## src/rtl/boot_ctrl_if.sv

```systemverilog
// Load-stream handshake between an image source and boot_ctrl.
interface boot_ctrl_if;
    logic        ld_valid;
    logic [31:0] ld_data;
    logic        ld_last;
    logic        ld_ready;

    // Image source side
    modport master (
        output ld_valid,
        output ld_data,
        output ld_last,
        input  ld_ready
    );

    // boot_ctrl side
    modport slave (
        input  ld_valid,
        input  ld_data,
        input  ld_last,
        output ld_ready
    );
endinterface

```

## src/rtl/boot_ctrl.sv

```systemverilog
// Boot/reload sequencer: holds the core in reset, streams an image into
// instruction memory, then releases the core after a fixed hold period.
module boot_ctrl #(
    parameter int unsigned IMEM_WORDS = 256,
    parameter int unsigned RST_HOLD   = 2
) (
    input  logic                          clk,
    input  logic                          rst,
    boot_ctrl_if.slave                    ld,
    input  logic                          reload,
    output logic                          imem_we,
    output logic [9:0]                    imem_waddr,
    output logic [31:0]                   imem_wdata,
    output logic                          core_rst,
    output logic                          boot_done,
    output logic                          boot_err,
    output logic [$clog2(IMEM_WORDS):0]   word_count
);

    localparam int unsigned CW = $clog2(IMEM_WORDS) + 1;
    localparam int unsigned AW = 10;
    localparam int unsigned HW = (RST_HOLD > 1) ? $clog2(RST_HOLD) : 1;

    localparam logic [1:0] S_LOAD = 2'd0;
    localparam logic [1:0] S_HOLD = 2'd1;
    localparam logic [1:0] S_RUN  = 2'd2;
    localparam logic [1:0] S_ERR  = 2'd3;

    logic [1:0]    state;
    logic [1:0]    state_nxt;
    logic [HW-1:0] hold_cnt;
    logic          hs;
    logic          at_top;
    logic          enter_load;

    // Ready depends on state only, and is masked while reset is applied
    assign ld.ld_ready = (state == S_LOAD) && !rst;
    assign hs          = ld.ld_valid && ld.ld_ready;
    assign at_top      = (word_count == CW'(IMEM_WORDS - 1));
    assign enter_load  = (state != S_LOAD) && (state_nxt == S_LOAD);

    // Next-state logic
    always_comb begin
        state_nxt = state;
        case (state)
            S_LOAD: begin
                if (hs) begin
                    if (ld.ld_last) begin
                        state_nxt = S_HOLD;
                    end else if (at_top) begin
                        state_nxt = S_ERR;
                    end
                end
            end
            S_HOLD: begin
                if (hold_cnt == '0) begin
                    state_nxt = S_RUN;
                end
            end
            S_RUN: begin
                if (reload) begin
                    state_nxt = S_LOAD;
                end
            end
            S_ERR: begin
                if (reload) begin
                    state_nxt = S_LOAD;
                end
            end
            default: state_nxt = S_LOAD;
        endcase
    end

    // State register
    always_ff @(posedge clk) begin
        if (rst) begin
            state <= S_LOAD;
        end else begin
            state <= state_nxt;
        end
    end

    // Release delay counter, armed on entry to HOLD
    always_ff @(posedge clk) begin
        if (rst) begin
            hold_cnt <= '0;
        end else if ((state != S_HOLD) && (state_nxt == S_HOLD)) begin
            hold_cnt <= HW'(RST_HOLD - 1);
        end else if ((state == S_HOLD) && (hold_cnt != '0)) begin
            hold_cnt <= hold_cnt - HW'(1);
        end
    end

    // Registered memory write port, word counter and core status
    always_ff @(posedge clk) begin
        if (rst) begin
            imem_we    <= 1'b0;
            imem_waddr <= '0;
            imem_wdata <= '0;
            word_count <= '0;
            core_rst   <= 1'b1;
            boot_done  <= 1'b0;
            boot_err   <= 1'b0;
        end else begin
            imem_we <= hs;
            if (hs) begin
                imem_waddr <= AW'({word_count, 2'b00});
                imem_wdata <= ld.ld_data;
            end
            if (enter_load) begin
                word_count <= '0;
            end else if (hs && (word_count != CW'(IMEM_WORDS))) begin
                word_count <= word_count + CW'(1);
            end
            core_rst  <= (state_nxt != S_RUN);
            boot_done <= (state_nxt == S_RUN);
            boot_err  <= (state_nxt == S_ERR);
        end
    end

endmodule

```

## src/flat_wrapper.sv

```systemverilog
// flat-port wrapper written by rule: the top's interface ports become plain ports
module boot_ctrl_flat 
#(
    parameter int unsigned IMEM_WORDS = 256,
    parameter int unsigned RST_HOLD   = 2
)
  (clk, rst, reload, imem_we, imem_waddr, imem_wdata, core_rst, boot_done, boot_err, word_count, ld_ld_valid, ld_ld_data, ld_ld_last, ld_ld_ready);
  boot_ctrl_if ld_i ();
  input  logic clk;
  input  logic rst;
  input  logic reload;
  output logic imem_we;
  output logic [9:0] imem_waddr;
  output logic [31:0] imem_wdata;
  output logic core_rst;
  output logic boot_done;
  output logic boot_err;
  output logic [$clog2(IMEM_WORDS):0] word_count;
  input wire logic [$bits(ld_i.ld_valid)-1:0] ld_ld_valid;
  input wire logic [$bits(ld_i.ld_data)-1:0] ld_ld_data;
  input wire logic [$bits(ld_i.ld_last)-1:0] ld_ld_last;
  output wire logic [$bits(ld_i.ld_ready)-1:0] ld_ld_ready;
  assign ld_i.ld_valid = ld_ld_valid;
  assign ld_i.ld_data = ld_ld_data;
  assign ld_i.ld_last = ld_ld_last;
  assign ld_ld_ready = ld_i.ld_ready;
  boot_ctrl #(.IMEM_WORDS(IMEM_WORDS), .RST_HOLD(RST_HOLD)) u_core (.clk(clk), .rst(rst), .ld(ld_i), .reload(reload), .imem_we(imem_we), .imem_waddr(imem_waddr), .imem_wdata(imem_wdata), .core_rst(core_rst), .boot_done(boot_done), .boot_err(boot_err), .word_count(word_count));
endmodule
```

## config.mk

```make
export PLATFORM = asap7
export DESIGN_NAME = boot_ctrl_flat
export DESIGN_NICKNAME = d
export VERILOG_FILES = /design/src/rtl/boot_ctrl_if.sv /design/src/rtl/boot_ctrl.sv /design/src/flat_wrapper.sv
export SDC_FILE = /design/constraint.sdc
export NUM_CORES = 1
export LEC_CHECK = 0
export CAP_MARGIN = 20
export CORE_MARGIN = 0.5
export CORE_UTILIZATION = 30
export CORNER = TC
export DETAILED_ROUTE_END_ITERATION = 6
export DONT_BUFFER_PORTS = 1
export GPL_TIMING_DRIVEN = 0
export MAX_ROUTING_LAYER = M5
export PLACE_DENSITY_LB_ADDON = 0.12
export SYNTH_ARGS = -nofsm -noshare
export SYNTH_HDL_FRONTEND = slang
export SYNTH_SLANG_ARGS = --single-unit
```

## constraint.sdc

```tcl
# times in ps, capacitances in fF
create_clock -name clk -period 321 [get_ports clk]
set_clock_uncertainty 5 [all_clocks]
set_input_delay 48.15 -clock clk [delete_from_list [all_inputs] [get_ports clk]]
set_output_delay 48.15 -clock clk [all_outputs]
set_load 10 [all_outputs]
```

## asap7_excerpts/config.mk

```make
# From asap7/config.mk (excerpt)
# A value set with ?= is a default, which the design's own settings replace.
export DONT_USE_CELLS          = *x1p*_ASAP7* *xp*_ASAP7*
export DONT_USE_CELLS          += SDF* ICG*
export IO_PLACER_H             ?= M4
export IO_PLACER_V             ?= M5
export MIN_ROUTING_LAYER       ?= M2
export MIN_CLK_ROUTING_LAYER   ?= M4
export MAX_ROUTING_LAYER       ?= M7
```

## asap7_excerpts/tech.lef

```lef
# From asap7/lef/asap7_tech_1x_201209.lef (excerpt)
LAYER M1
  TYPE ROUTING ;
  DIRECTION VERTICAL ;
  PITCH 0.036 ;
  WIDTH 0.018 ;
END M1
LAYER M2
  TYPE ROUTING ;
  DIRECTION HORIZONTAL ;
  WIDTH 0.018 ;
  PITCH 0.045 0.036 ;
END M2
LAYER M3
  TYPE ROUTING ;
  DIRECTION VERTICAL ;
  PITCH 0.036 ;
  WIDTH 0.018 ;
END M3
LAYER M4
  TYPE ROUTING ;
  DIRECTION HORIZONTAL ;
  PITCH 0.048 ;
  WIDTH 0.024 ;
END M4
LAYER M5
  TYPE ROUTING ;
  DIRECTION VERTICAL ;
  PITCH 0.048 ;
  WIDTH 0.024 ;
END M5
LAYER M6
  TYPE ROUTING ;
  DIRECTION HORIZONTAL ;
  PITCH 0.064 ;
  WIDTH 0.032 ;
END M6
LAYER M7
  TYPE ROUTING ;
  DIRECTION VERTICAL ;
  PITCH 0.064 ;
  WIDTH 0.032 ;
  TYPE ROUTING ;
  DIRECTION VERTICAL ;
END M7
# From asap7/lef/asap7sc7p5t_28_R_1x_220121a.lef (excerpt)
SITE asap7sc7p5t
  CLASS CORE ;
  SIZE 0.054 BY 0.270 ;
END asap7sc7p5t
```

## asap7_excerpts/setRC.tcl

```tcl
# From asap7/setRC.tcl (excerpt)
# Resistance in kohm and capacitance in fF, per um of wire. Final timing uses extracted values instead.
set_layer_rc -layer M2 -resistance 4.62311E-02 -capacitance 1.84542E-01
set_layer_rc -layer M3 -resistance 3.63251E-02 -capacitance 1.53955E-01
set_layer_rc -layer M4 -resistance 2.03083E-02 -capacitance 1.89434E-01
set_layer_rc -layer M5 -resistance 1.93005E-02 -capacitance 1.71593E-01
set_layer_rc -layer M6 -resistance 1.18619E-02 -capacitance 1.76146E-01
set_layer_rc -layer M7 -resistance 1.25311E-02 -capacitance 1.47030E-01
set_wire_rc -signal -resistance 3.23151E-02 -capacitance 1.73323E-01
set_wire_rc -clock -resistance 5.13971E-02 -capacitance 1.44549E-01
```

## asap7_excerpts/cells.lib

```liberty
/* An excerpt, not the whole library; the values are those that the flow read. It holds, for a
   selection of cell families, the type with the most instances after synthesis of run 1. It also
   covers part of the worst setup path after layout of run 1. Delay tables are given for some arcs
   of that path. The other tables are samples, cut to their first index points. Units and nominal
   conditions, the same in each file, are given once. Everything else is left out. */
/* asap7/lib/NLDM/asap7sc7p5t_INVBUF_RVT_TT_nldm_220122.lib.gz */
library (asap7sc7p5t_INVBUF_RVT_TT_nldm_211120) {
  delay_model : table_lookup;
  capacitive_load_unit (1,ff);
  leakage_power_unit : "1pW";
  time_unit : "1ps";
  voltage_unit : "1V";
  nom_temperature : 25;
  nom_voltage : 0.7;
  operating_conditions (PVT_0P7V_25C) {
    process : 1;
    temperature : 25;
    voltage : 0.7;
  }
  lu_table_template (delay_template_7x7_x1) {
    variable_1 : input_net_transition;
    variable_2 : total_output_net_capacitance;
  }
  cell (INVx1_ASAP7_75t_R) {
    area : 0.04374;
    leakage_power () {
      value : 51.1588;
    }
    pin (Y) {
      direction : output;
      function : "!A";
      max_capacitance : 46.08;
      timing () {
        related_pin : "A";
        timing_sense : negative_unate;
        timing_type : combinational;
        cell_rise (delay_template_7x7_x1) {
          index_1 ("5, 10, 20, 40, 80, 160, 320");
          index_2 ("0.72, 1.44, 2.88, 5.76, 11.52, 23.04, 46.08");
          values ( \
            "6.90715, 9.84125, 15.5755, 26.9756, 49.6911, 95.0852, 185.841", \
            "8.69936, 11.6159, 17.3129, 28.738, 51.4415, 96.774, 187.526", \
            "11.5932, 15.2686, 21.1646, 32.4575, 55.0418, 100.506, 191.151", \
            "15.6899, 20.6986, 28.2361, 39.9619, 62.513, 107.798, 198.791", \
            "21.0838, 28.1233, 38.7407, 54.3196, 77.9532, 123.03, 213.516", \
            "28.5652, 38.3047, 53.061, 74.7708, 106.1, 154.007, 243.749", \
            "38.8422, 52.0426, 72.259, 102.852, 146.785, 210.057, 305.864" \
          );
        }
      }
    }
    pin (A) {
      direction : input;
      capacitance : 0.619928;
    }
  }
}
/* asap7/lib/NLDM/asap7sc7p5t_OA_RVT_TT_nldm_211120.lib.gz */
library (asap7sc7p5t_OA_RVT_TT_nldm_211120) {
  cell (OA211x2_ASAP7_75t_R) {
    area : 0.11664;
    leakage_power () {
      value : 158.446;
    }
    pin (Y) {
      direction : output;
      function : "(A1 * B * C) + (A2 * B * C)";
      max_capacitance : 92.16;
    }
    pin (A1) {
      direction : input;
      capacitance : 0.488092;
    }
    pin (A2) {
      direction : input;
      capacitance : 0.516908;
    }
    pin (B) {
      direction : input;
      capacitance : 0.393812;
    }
    pin (C) {
      direction : input;
      capacitance : 0.404454;
    }
  }
}
/* asap7/lib/NLDM/asap7sc7p5t_SEQ_RVT_TT_nldm_220123.lib */
library (asap7sc7p5t_SEQ_RVT_TT_nldm_220123) {
  lu_table_template (delay_template_7x7) {
    variable_1 : input_net_transition;
    variable_2 : total_output_net_capacitance;
  }
  power_lut_template (passive_power_template_7x1) {
    variable_1 : input_transition_time;
  }
  cell (DFFHQNx1_ASAP7_75t_R) {
    area : 0.2916;
    leakage_power () {
      value : 229.737;
    }
    pin (QN) {
      direction : output;
      function : "IQN";
      max_capacitance : 46.08;
      timing () {
        related_pin : "CLK";
        timing_sense : non_unate;
        timing_type : rising_edge;
        cell_rise (delay_template_7x7) {
          index_1 ("5, 10, 20, 40, 80, 160, 320");
          index_2 ("0.72, 1.44, 2.88, 5.76, 11.52, 23.04, 46.08");
          values ( \
            "46.8856, 51.7585, 59.6949, 73.0025, 96.6372, 142.289, 233.065", \
            "48.6113, 53.4897, 61.4278, 74.7336, 98.3684, 144.016, 234.801", \
            "51.8696, 56.7494, 64.6866, 77.9935, 101.628, 147.28, 238.056", \
            "57.2704, 62.1524, 70.0953, 83.3979, 107.046, 152.682, 243.462", \
            "64.7174, 69.5804, 77.5282, 90.8352, 114.478, 160.117, 250.894", \
            "74.8327, 79.7006, 87.6505, 100.964, 124.6, 170.263, 261.046", \
            "88.0252, 92.9301, 100.866, 114.184, 137.832, 183.475, 274.383" \
          );
        }
      }
    }
    pin (CLK) {
      direction : input;
      capacitance : 0.474736;
      internal_power () {
        when : "(!D * !QN)";
        fall_power (passive_power_template_7x1) {
          index_1 ("5, 10");
          values ( \
            "0.573837, 0.570405" \
          );
        }
      }
    }
    pin (D) {
      direction : input;
      capacitance : 0.558822;
    }
    ff (IQN,IQNN) {
      clocked_on : "CLK";
      next_state : "!D";
    }
  }
}
/* asap7/lib/NLDM/asap7sc7p5t_SIMPLE_RVT_TT_nldm_211120.lib.gz */
library (asap7sc7p5t_SIMPLE_RVT_TT_nldm_211120) {
  cell (OR2x2_ASAP7_75t_R) {
    area : 0.08748;
    leakage_power () {
      value : 150.186;
    }
    pin (Y) {
      direction : output;
      function : "(A) + (B)";
      max_capacitance : 92.16;
    }
    pin (A) {
      direction : input;
      capacitance : 0.506717;
    }
    pin (B) {
      direction : input;
      capacitance : 0.520764;
    }
  }
}
```

# [Word level (Yosys, flattened, before mapping)]
# Index checks and enable logic that the tools add are counted.
[op_classes] n_eq_ne=10 n_reduce_logical=13 addsub=2 muxes=8
[op_table] cell="2-bit 2-to-1 mux" count=5
[op_table] cell="9-bit by 1-bit adder with 9-bit output (second input constant)" count=1
[op_table] cell="9-bit by 8-bit == test with 1-bit output (second input constant)" count=1
[op_table] cell="9-bit inequality test (second input constant)" count=1
[op_table] cell="2-bit == test (second input constant)" count=4
[op_table] cell="1-bit logical AND" count=6
[op_table] cell="2-bit one-hot mux with 3 select lines" count=1
[op_table] cell="2-bit by 1-bit == test with 1-bit output (second input constant)" count=2
[op_table] cell="2-bit logical NOT" count=2
[op_table] cell="2-bit nonzero test" count=2
[op_table] cell="2-bit OR reduction" count=2
[op_table] cell="1-bit 2-to-1 mux" count=2
[op_table] cell="2-bit by 1-bit inequality test with 1-bit output (second input constant)" count=1
[op_table] cell="2-bit inequality test (second input constant)" count=1
[op_table] cell="1-bit logical NOT" count=1
[op_table] cell="1-bit subtractor (second input constant)" count=1
[word_totals] elab_cells=42 in_bits=37 register_bits=56

# [Logic depth before layout (Yosys ltp)]
# Gate-level depths: netlist of run 1.
[depth] ltp_word=8 mapped_depth=7 ltp_nobuf=5

# [Worst setup path after synthesis of run 1]
# Ideal clock, no wire load.
[synth_timing] kind="flip-flop to flip-flop" startpoint="register u_core.word_count[2]" endpoint="register u_core.word_count[7]" path_stages_with_launch=6 setup_time_ps=20.3 required_ps=295.7 setup_slack_ps=52.4 arrival_time_ps=243.4 path_cell_list="DFFHQNx1 -> OR3x1 -> OR5x1 -> OR3x2 -> OAI21x1 -> AND3x2"
[synth_via] elab_chain_len=8 elab_cells_between_ends=11
[synth_rtl] element="from (decl)" line="boot_ctrl.sv:17" rtl="output logic [$clog2(IMEM_WORDS):0] word_count"
[synth_rtl] element="from (signal assigned)" line="boot_ctrl.sv:113" rtl="word_count <= word_count + CW'(1);"
[synth_rtl] element="9-bit by 8-bit == test with 1-bit output" line="boot_ctrl.sv:39" rtl="assign at_top = (word_count == CW'(IMEM_WORDS - 1));"
[synth_rtl] element="2-bit 2-to-1 mux" line="boot_ctrl.sv:50" rtl="end else if (at_top) begin"
[synth_rtl] element="2-bit 2-to-1 mux" line="boot_ctrl.sv:48" rtl="if (ld.ld_last) begin"
[synth_rtl] element="2-bit 2-to-1 mux" line="boot_ctrl.sv:47" rtl="if (hs) begin"
[synth_rtl] element="2-bit one-hot mux with 3 select lines" line="boot_ctrl.sv:45" rtl="case (state)"
[synth_rtl] element="2-bit logical NOT" line="boot_ctrl.sv:40" rtl="assign enter_load = (state != S_LOAD) && (state_nxt == S_LOAD);"
[synth_rtl] element="1-bit logical AND" line="boot_ctrl.sv:40"
[synth_rtl] element="2-bit OR reduction (no source line)"
# Several ways; a longest one is shown, not always the timed one.
# A chain may end at the register's enable or synchronous reset.

# [Final worst setup path of run 1]
[layout_timing] startpoint="register u_core.state[1]" endpoint="register u_core.imem_wdata[22]"
[layout_via] elab_chain_len=3
[layout_rtl] element="from (decl)" line="boot_ctrl.sv:29" rtl="logic [1:0] state;"
[layout_rtl] element="from (signal assigned)" line="boot_ctrl.sv:79" rtl="state <= state_nxt;"
[layout_rtl] element="2-bit logical NOT" line="boot_ctrl.sv:37" rtl="assign ld.ld_ready = (state == S_LOAD) && !rst;"
[layout_rtl] element="1-bit logical AND" line="boot_ctrl.sv:37"
[layout_rtl] element="1-bit logical AND" line="boot_ctrl.sv:38" rtl="assign hs = ld.ld_valid && ld.ld_ready;"
[layout_rtl] element="to (signal assigned)" line="boot_ctrl.sv:108" rtl="imem_wdata <= ld.ld_data;"
[layout_rtl] element="to (decl)" line="boot_ctrl.sv:13" rtl="output logic [31:0] imem_wdata,"
# Every way passes these cells.

# [Cells and area after synthesis of run 1, for the excerpt's cell types]
[synth_cell_usage] lib_cell="INVx1" count=60 total_area_um2=2.624
[synth_cell_usage] lib_cell="DFFHQNx1" count=56 total_area_um2=16.330
[synth_cell_usage] lib_cell="OA211x2" count=40 total_area_um2=4.666
[synth_cell_usage] lib_cell="OR2x2" count=33 total_area_um2=2.887
[synth_cell_usage] lib_cell="other types (20)" count=74 total_area_um2=6.780
[synth_cell_usage] lib_cell="total" count=263 total_area_um2=33.286

# [Slew, load and delay along the final worst setup path of run 1]
# Extracted parasitics: loads include the wires, and delays are computed at the effective capacitance, not at the whole load.
[layout_path_start] kind="flip-flop to flip-flop" launch_clock_arrival_ps=61.4
[layout_path_arcs] lib_cell="DFFHQNx1" pins="CLK to QN" edge_in_out="rise to rise" input_wire_delay_ps=0.0 input_slew_ps=51.8 output_load_fF=4.59 arc_delay_ps=79.9 out_arrival_ps=141.2
[layout_path_arcs] lib_cell="NAND2x1" pins="A to Y" edge_in_out="rise to fall" input_wire_delay_ps=0.6 input_slew_ps=53.4 output_load_fF=2.43 arc_delay_ps=21.6 out_arrival_ps=163.4
[layout_path_arcs] lib_cell="OR3x1" pins="C to Y" edge_in_out="fall to fall" input_wire_delay_ps=0.2 input_slew_ps=24.7 output_load_fF=0.67 arc_delay_ps=31.8 out_arrival_ps=195.3
[layout_path_arcs] lib_cell="BUFx3" pins="A to Y" edge_in_out="fall to fall" input_wire_delay_ps=0.0 input_slew_ps=11.6 output_load_fF=6.84 arc_delay_ps=25.6 out_arrival_ps=221.0
[layout_path_arcs] lib_cell="INVx1" pins="A to Y" edge_in_out="fall to rise" input_wire_delay_ps=1.4 input_slew_ps=21.4 output_load_fF=6.62 arc_delay_ps=36.1 out_arrival_ps=258.5
[layout_path_arcs] lib_cell="BUFx2" pins="A to Y" edge_in_out="rise to rise" input_wire_delay_ps=0.2 input_slew_ps=63.5 output_load_fF=6.68 arc_delay_ps=42.7 out_arrival_ps=301.3
[layout_path_arcs] lib_cell="OA211x2" pins="A2 to Y" edge_in_out="rise to rise" input_wire_delay_ps=1.8 input_slew_ps=36.0 output_load_fF=0.87 arc_delay_ps=32.8 out_arrival_ps=335.9
[layout_path_end] arrival_time_ps=336.0 required_ps=364.3 setup_slack_ps=28.3

==> results of run 1 <==
[layout by cell type, fill, tap and decap left out, types with 3 or more instances in the layout]
cell type,instances
INVx1,60
DFFHQNx1,56
OA211x2,40
OR2x2,33
BUFx2,20
NAND2x1,14
OR3x1,7
AND2x2,7
OR4x1,5
AND3x1,5
OA21x2,4
NOR2x1,3
[metrics by stage]
stage / setup WS [ps] / total power, mW
global placement: 32.3 / 0.328
global route: 14.8 / 0.460
floorplan: 52.4 / 0.321
finish: 28.3 / 0.447
CTS: 26.0 / 0.451
detailed placement: 32.7 / 0.327
[layout make-up]
| class | instances | area [um2] | area share [%] |
|---|---|---|---|
| flip-flops and latches | 56 | 16.3 | 44.5 |
| multi-input cells | 130 | 13.1 | 35.7 |
| inverters | 60 | 2.62 | 7.15 |
| well taps | 76 | 2.22 | 6.04 |
| plain buffers | 16 | 1.20 | 3.26 |
| clock buffers | 7 | 1.01 | 2.74 |
| tie cells | 2 | 0.0875 | 0.238 |
| clock inverters | 1 | 0.0729 | 0.199 |
| repair buffers | 1 | 0.0729 | 0.199 |
[critical path, delay by kind of cell (launching register included)]
| kind | cells | cell delay [ps] |
|---|---|---|
| compound gates | 1 | 33 |
| buf+inv | 3 | 104 |
| simple gates | 2 | 53 |
| flops | 1 | 80 |
[state kept, by name, indices dropped and copies added (netlist names)]
register and cells:
u_core.word_count 9, u_core.state 2, u_core.imem_waddr 8, u_core.imem_we 1, u_core.boot_done 1, u_core.imem_wdata 32, u_core.boot_err 1, u_core.core_rst 1
u_core.hold_cnt 1
[path summary, 6_finish.rpt]
check | startpoint | end | slack [ps]
worst max-delay path | u_core.state[1] | u_core.imem_wdata[22] | 28
worst min-delay path | ld_ld_data[5] | u_core.imem_wdata[5] | 9
worst max register to register | u_core.state[1] | u_core.imem_wdata[22] | 28
worst min register to register | u_core.word_count[5] | u_core.word_count[5] | 66
[repair_timing]
item | 4_1_cts | 5_1_grt
gates resized for setup | 0 | 0
hold buffers | 1 | 0
hold endpoints to repair | 3 | 0
[routing by layer]
layer	global-route usage (%)	vias up	share of wire [%]
M7	-	-	0
M6	-	0	0
M5	3.28	0	8.3
M4	2.54	63	10
M3	10.3	156	41
M2	14.1	1072	41
M1	-	846	-
[power breakdown]
part           switching, mW  internal, mW  leakage [nW]  total, mW
Combinational         0.0685        0.0231          18.5     0.0916
Sequential           0.00505         0.221          12.5      0.226
Clock                 0.0687        0.0612          1.44      0.130
[logic make-up after synthesis]
| group | count (synthesis) | synth area share, % |
|---|---|---|
| buffers and inverters | 76 | 11.5 |
| AO/OA/AOI/OAI | 51 | 17.7 |
| AND/OR/NAND/NOR | 77 | 20.6 |
| other | 1 | 0.131 |
| XOR/XNOR | 2 | 1.01 |
| flip-flops | 56 | 49.1 |
==> results.yml, run 1 <==
run_status:
  status: "complete, no violations"
logic_synthesis:
  synth_area_um2: 33.3
  yosys_warnings: 1
  syn_inst: 263
  synth_seq_area_share_pct: 49.1
  synth_most_common_cell: "INVx1"
  synth_top_area_share_pct: 49.1
  ys_ff_latch: 56
  ys_types: 24
  async_reset_ff_share_pct: 0
  yosysTopAreaCell: "DFFHQNx1"
  synth_common_cells: "INVx1, DFFHQNx1, OA211x2"
  synth.area.top_cells: "DFFHQNx1, OA211x2, OR2x2, INVx1, NAND2x1"
  synth_area_per_cell_um2: 0.127
  synthFlopType: "DFFHQNx1"
global_routing:
  grt_pass1_wl_um: 1030
  grtUsageTotal_pct: 7.91
  grt_pass1_vias: 2084
  grt-ovfl-total: 0
  grt_max_degree: 18
clocking:
  cts.clk_slew.worst_paths_ps: 56
  clock_path_buffers: 2
  postCtsSetupRepairBufs: 0
  tritoncts.num_buffers: 5
  cts_sinks: 56
  cts_root_buf: "BUFx2"
  clock_latency_ps: 63
  h-tree-depth: 2
  cts_tree: "done"
setup_path:
  cp.required_ps: 364
  cpPeakStageDelay_ps: 80
  critPathLaunchType: "flop"
  reg2reg_depth: 6
  arrival_ps: 336
  cp-end-kind: "flop"
  path_max_fanout: 10
  crit_slowest_cell: "DFFHQNx1"
  path_cells: "NAND2x1, OR3x1, BUFx3, INVx1, BUFx2, OA211x2"
  criticalPathCategory: "flop to flop"
final_layout:
  instances_no_fill: 349
  nFillCells: 520
  num_antenna_cells: 0
  layout-drive-gt1-share_pct: 41.0
  final_cell_area_um2: 36.7
  area_growth_pct: 10.3
  num-nets-final: 309
  finish.utilization_pct: 34.1
sta:
  final.setup.tns_ps: 0
  hold_ws_ps: 9.45
  fmax_mhz: 3420
  grt_setup_unrepaired: "false"
  finalMaxSlewViolations: 0
  slew_headroom_pct: 60.9
  max_slew.worst_pin.slew_ps: 125
  hold_viol: 0
  period_needed_ps: 293
  setup_viol: 0
  finalCritPeriodShare_pct: 91.2
detailed_routing:
  postRouteAntennaNets: 0
  vias_per_cell: 6.12
  m3_length_um: 267
  wl_per_cell_um: 1.87
  num_vias: 2137
  drtPass1Iterations: 4
  drt_iter0_markers: 27
  drt-m2-wl_um: 265
  routed_wl_um: 653
  dr_wl_m4_um: 65
  drc: 0
floorplan:
  rows: 38
  die_w_um: 11.5
  chipHeight_um: 11.5
  die_area_um2: 133
  start_util_pct: 31.0
  ios: 93
  core_area_um2: 107
placement:
  gp_congestion: 0.531
  placed_cells: 340
  port_buffers: 0
  place_area_um2: 35.5
  hpwl_um: 482
power_and_ir_drop:
  vdd_drop_max_mv: 3.15
  power_density_mw_per_mm2: 12200
  p_leak_nw: 32.4
hold_path:
  hold_path_class: "input port to flop"
  whs_path_depth: 2
run:
  max-cap-violations: 0
Power figures use the tool's default switching activity.
==> run 2, diff against run 1 <==
--- a/config.mk
+++ b/config.mk
@@ -14,6 +14,7 @@
 export GPL_TIMING_DRIVEN = 0
 export MAX_ROUTING_LAYER = M5
 export PLACE_DENSITY_LB_ADDON = 0.12
+export REMOVE_ABC_BUFFERS = 1
 export SYNTH_ARGS = -nofsm -noshare
 export SYNTH_HDL_FRONTEND = slang
 export SYNTH_SLANG_ARGS = --single-unit
==> results.yml, run 2 (synthesis results as in run 1) <==
global_routing:
  grtUsagem3_pct: 9.83
  grtUsageTotal_pct: 7.36
  use_m2_pct: 12.9
  grt_pass1_wl_um: 972
  grt_max_degree: 43
  grt-ovfl-total: 0
  grt_pass1_vias: 2048
  m4_usage_pct: 2.99
  top_usage_layer: "M2"
detailed_routing:
  drtPass1Iterations: 2
  routed_wl_um: 615
  drc: 0
  postRouteAntennaNets: 0
  m3_length_um: 244
  drt_iter0_markers: 77
  vias_per_cell: 6.03
  dr_wl_m4_um: 69
  num_vias: 2043
  wl_per_cell_um: 1.81
  drt-m2-wl_um: 263
clocking:
  cts_tree: "done"
  cts_sinks: 56
  clock_path_buffers: 2
  cts_root_buf: "BUFx2"
  h-tree-depth: 2
  cts.clk_slew.worst_paths_ps: 53
  clock_latency_ps: 60
  tritoncts.num_buffers: 5
floorplan:
  ios: 93
  die_area_um2: 133
  core_area_um2: 107
  rows: 38
  chipHeight_um: 11.5
  die_w_um: 11.5
  start_util_pct: 31.0
final_layout:
  num-nets-final: 299
  top_register: "u_core.imem_wdata"
  multi_input_area_um2: 13.1
  reg.largest.list: "u_core.imem_wdata: 32 flops, u_core.word_count: 9 flops, u_core.imem_waddr: 8 flops"
  largest_reg_flops: 32
  layout-drive-gt1-share_pct: 39.5
  regArea_um2: 16.3
  nFillCells: 532
  final_common_cell: "INVx1"
  area_growth_pct: 8.06
  num_antenna_cells: 0
  final_cell_mix: "INVx1, DFFHQNx1, OA211x2"
setup_path:
  crit_top_cell: "OA21x2"
  critPathLaunchType: "flop"
  r2r-start: "u_core.state[1]"
  path_cells: "NAND2x1, OR3x2, BUFx6f, INVx4, OA21x2, OA21x2"
  cpPeakStageDelay_ps: 79
  crit_slowest_cell: "DFFHQNx1"
  reg2reg_to: "u_core.imem_waddr[2]"
  path_max_fanout: 36
  arrival_ps: 343
  path_delay_family: "flip-flops"
  reg2reg_depth: 6
  cp-end-kind: "flop"
  criticalPathCategory: "flop to flop"
  crit_cells: 6
  crit_start: "u_core.state[1]"
  path_buf_inv: 2
  regToRegSetupSlack_ps: 22
  cp.required_ps: 365
  endpoint: "u_core.imem_waddr[2]"
power_and_ir_drop:
  vdd_drop_max_mv: 2.64
  p_leak_nw: 31.7
  power_density_mw_per_mm2: 11500
  power_uw: 415
sta:
  period_needed_ps: 299
  max_slew.worst_pin.slew_ps: 238
  fmax_mhz: 3340
  setup_viol: 0
  slew_headroom_pct: 25.7
  finalMaxSlewViolations: 0
  hold_viol: 0
  final.setup.tns_ps: 0
  grt_setup_unrepaired: "false"
  finalCritPeriodShare_pct: 93.3
  hold_ws_ps: 3.90
placement:
  hpwl_um: 424
  gp_congestion: 0.537
  port_buffers: 0
run:
  max-cap-violations: 0
hold_path:
  hold_path_class: "input port to flop"
  hold_start: "rst"
run_status:
  status: "complete, no violations"
run 2: worst min-delay path by stage:
stage                                 endpoint  slack [ps]  depth (start not counted)
after floorplan               u_core.boot_done          54                          2
after global placement         u_core.hold_cnt          56                          2
after detailed placement       u_core.hold_cnt          57                          2
after CTS                      u_core.hold_cnt           1                          3
after global routing      u_core.word_count[4]           2                          2
final                     u_core.word_count[5]           4                          2
run 2: cell type report:
cell class                 instances  area share, %
tie                                2          0.243
tap                               76           6.16
multi-input combinational        130           36.4
sequential                        56           45.4
clock buffer                       7           1.78
timing repair buffer               7           2.35
clock inverter                     1          0.203
inverter                          60           7.42
run 2: metal layers:
metal,up-vias,share of wire (%)
M7,-,0
M4,49,11
M6,0,0
M3,141,40
M1,827,-
M5,0,6.2
M2,1026,43
run 2: power by group:
part	internal, mW	total [mW]	switching, mW
Sequential	0.221	0.226	0.00506
Combinational	0.0232	0.0907	0.0674
Clock	0.0335	0.0983	0.0648
Total	0.278	0.415	0.137
run 2: repair_timing:
| action | 4_1_cts | 5_1_grt |
|---|---|---|
| endpoints found under the setup margin | 36 | 1 |
| hold endpoints to repair | 4 | 2 |
| resized for setup | 3 | 1 |
| hold buffers | 2 | 2 |
| pin swaps | 0 | 0 |
| setup buffers | 0 | 0 |
run 2: stage by stage:
| stage | worst slack (ps) | utilization, % | std cells | area [um2] |
|---|---|---|---|---|
| detailed placement | -96.8 | 32.5 | 327 | 34.9 |
| CTS | 7.56 | 33.3 | 337 | 35.8 |
| floorplan | -186 | - | 248 | 32.1 |
| global route | 7.27 | 33.5 | 339 | 36.0 |
| finish | 21.7 | 33.5 | 339 | 36.0 |
| global placement | -327 | 32.0 | 324 | 34.4 |
==> run 3, diff against run 2 <==
--- a/config.mk
+++ b/config.mk
@@ -12,7 +12,6 @@
 export DETAILED_ROUTE_END_ITERATION = 6
 export DONT_BUFFER_PORTS = 1
 export GPL_TIMING_DRIVEN = 0
-export MAX_ROUTING_LAYER = M5
 export PLACE_DENSITY_LB_ADDON = 0.12
 export REMOVE_ABC_BUFFERS = 1
 export SYNTH_ARGS = -nofsm -noshare
==> results.yml, run 3 (synthesis results as in run 1) <==
run_status:
  status: "complete, no violations"
sta:
  fmax_mhz: 3340
  grt_setup_unrepaired: "false"
  setup_ws_ps: 21.5
  finalMaxSlewViolations: 0
  max_slew.worst_pin.slew_ps: 240
  finalCritPeriodShare_pct: 93.3
  slew_headroom_pct: 24.9
  hold_ws_ps: 4.00
  hold_viol: 0
  period_needed_ps: 300
  setup_viol: 0
  final.setup.tns_ps: 0
clocking:
  cts_root_buf: "BUFx2"
  cts.clk_slew.worst_paths_ps: 52
  h-tree-depth: 2
  cts_sinks: 56
  clock_latency_ps: 60
  cts_tree: "done"
  tritoncts.num_buffers: 5
  clock_path_buffers: 2
placement:
  port_buffers: 0
  gp_congestion: 0.502
  dp_slack_ps: -96.7
  hpwl_um: 424
  placed_cells: 327
  place_area_um2: 34.9
global_routing:
  grt_pass1_wl_um: 972
  grt-ovfl-total: 0
  grt_max_degree: 43
  grt_pass1_vias: 2047
  grtUsageTotal_pct: 5.66
detailed_routing:
  drt_iter0_markers: 67
  drtPass1Iterations: 2
  vias_per_cell: 6.04
  num_vias: 2049
  routed_wl_um: 615
  wl_per_cell_um: 1.81
  postRouteAntennaNets: 0
  drc: 0
setup_path:
  cpPeakStageDelay_ps: 79
  arrival_ps: 343
  cp.required_ps: 365
  crit_top_cell: "OA21x2"
  criticalPathCategory: "flop to flop"
  critPathLaunchType: "flop"
  cp-end-kind: "flop"
  path_cells: "NAND2x1, OR3x2, BUFx6f, INVx4, OA21x2, OA21x2"
  crit_slowest_cell: "DFFHQNx1"
  path_max_fanout: 36
run:
  max-cap-violations: 0
power_and_ir_drop:
  power_uw: 415
  p_leak_nw: 31.7
  vdd_drop_max_mv: 2.64
  power_density_mw_per_mm2: 11500
final_layout:
  num_antenna_cells: 0
  finish.utilization_pct: 33.5
  area_growth_pct: 8.06
  final_cell_area_um2: 36.0
  reg.largest.list: "u_core.imem_wdata: 32 flops, u_core.word_count: 9 flops, u_core.imem_waddr: 8 flops"
  instances_no_fill: 339
  final_common_cell: "INVx1"
  largest_reg_flops: 32
  num-nets-final: 299
  top_register: "u_core.imem_wdata"
  layout-drive-gt1-share_pct: 39.5
  final_cell_mix: "INVx1, DFFHQNx1, OA211x2"
  nFillCells: 532
floorplan:
  ios: 93
  die_area_um2: 133
  die_w_um: 11.5
  core_area_um2: 107
  rows: 38
  start_util_pct: 31.0
  chipHeight_um: 11.5
hold_path:
  hold_path_class: "input port to flop"
==> run 3: layout make-up <==
cell class | count | area, um2 | share of cell area (%)
clock buffer | 7 | 0.642 | 1.78
tie | 2 | 0.0875 | 0.243
tap | 76 | 2.22 | 6.16
inverter | 60 | 2.67 | 7.42
clock inverter | 1 | 0.0729 | 0.203
multi-input combinational | 130 | 13.1 | 36.4
sequential | 56 | 16.3 | 45.4
timing repair buffer | 7 | 0.846 | 2.35
==> run 3: path summary, 6_finish.rpt <==
path / slack [ps] / depth (start not counted) / from / to
max: 21 / 6 / u_core.state[1] / u_core.imem_waddr[2]
max reg2reg: 21 / 6 / u_core.state[1] / u_core.imem_waddr[2]
min: 4 / 2 / rst / u_core.word_count[8]
min reg2reg: 66 / 2 / u_core.word_count[2] / u_core.word_count[2]
==> run 3: report_power, final <==
part           internal, mW  total, mW  switching, mW
logic                0.0232     0.0907         0.0675
clock network        0.0335     0.0982         0.0647
registers             0.221      0.226        0.00506
==> run 3: layer usage <==
metal	wire length (um)	GRT usage (%)	up-vias
M7	0	0	-
M6	0	0	0
M5	35	2.10	0
M4	73	3.08	51
M3	248	10.1	139
M2	258	12.7	1032
M1	-	-	827
==> run 3: what timing repair did <==
| action | CTS | global route |
|---|---|---|
| hold buffers | 2 | 2 |
| endpoints found under the setup margin | 36 | 1 |
| endpoints found under the hold margin | 4 | 2 |
| resized for setup | 3 | 1 |
| setup buffers | 0 | 0 |
| cloned | 0 | 0 |
==> run 3: critical path, delay by kind of cell, from the launching register on <==
family | cells | cell delay, ps
compound gates | 2 | 55
flops | 1 | 79
buf+inv | 2 | 64
simple gates | 2 | 79
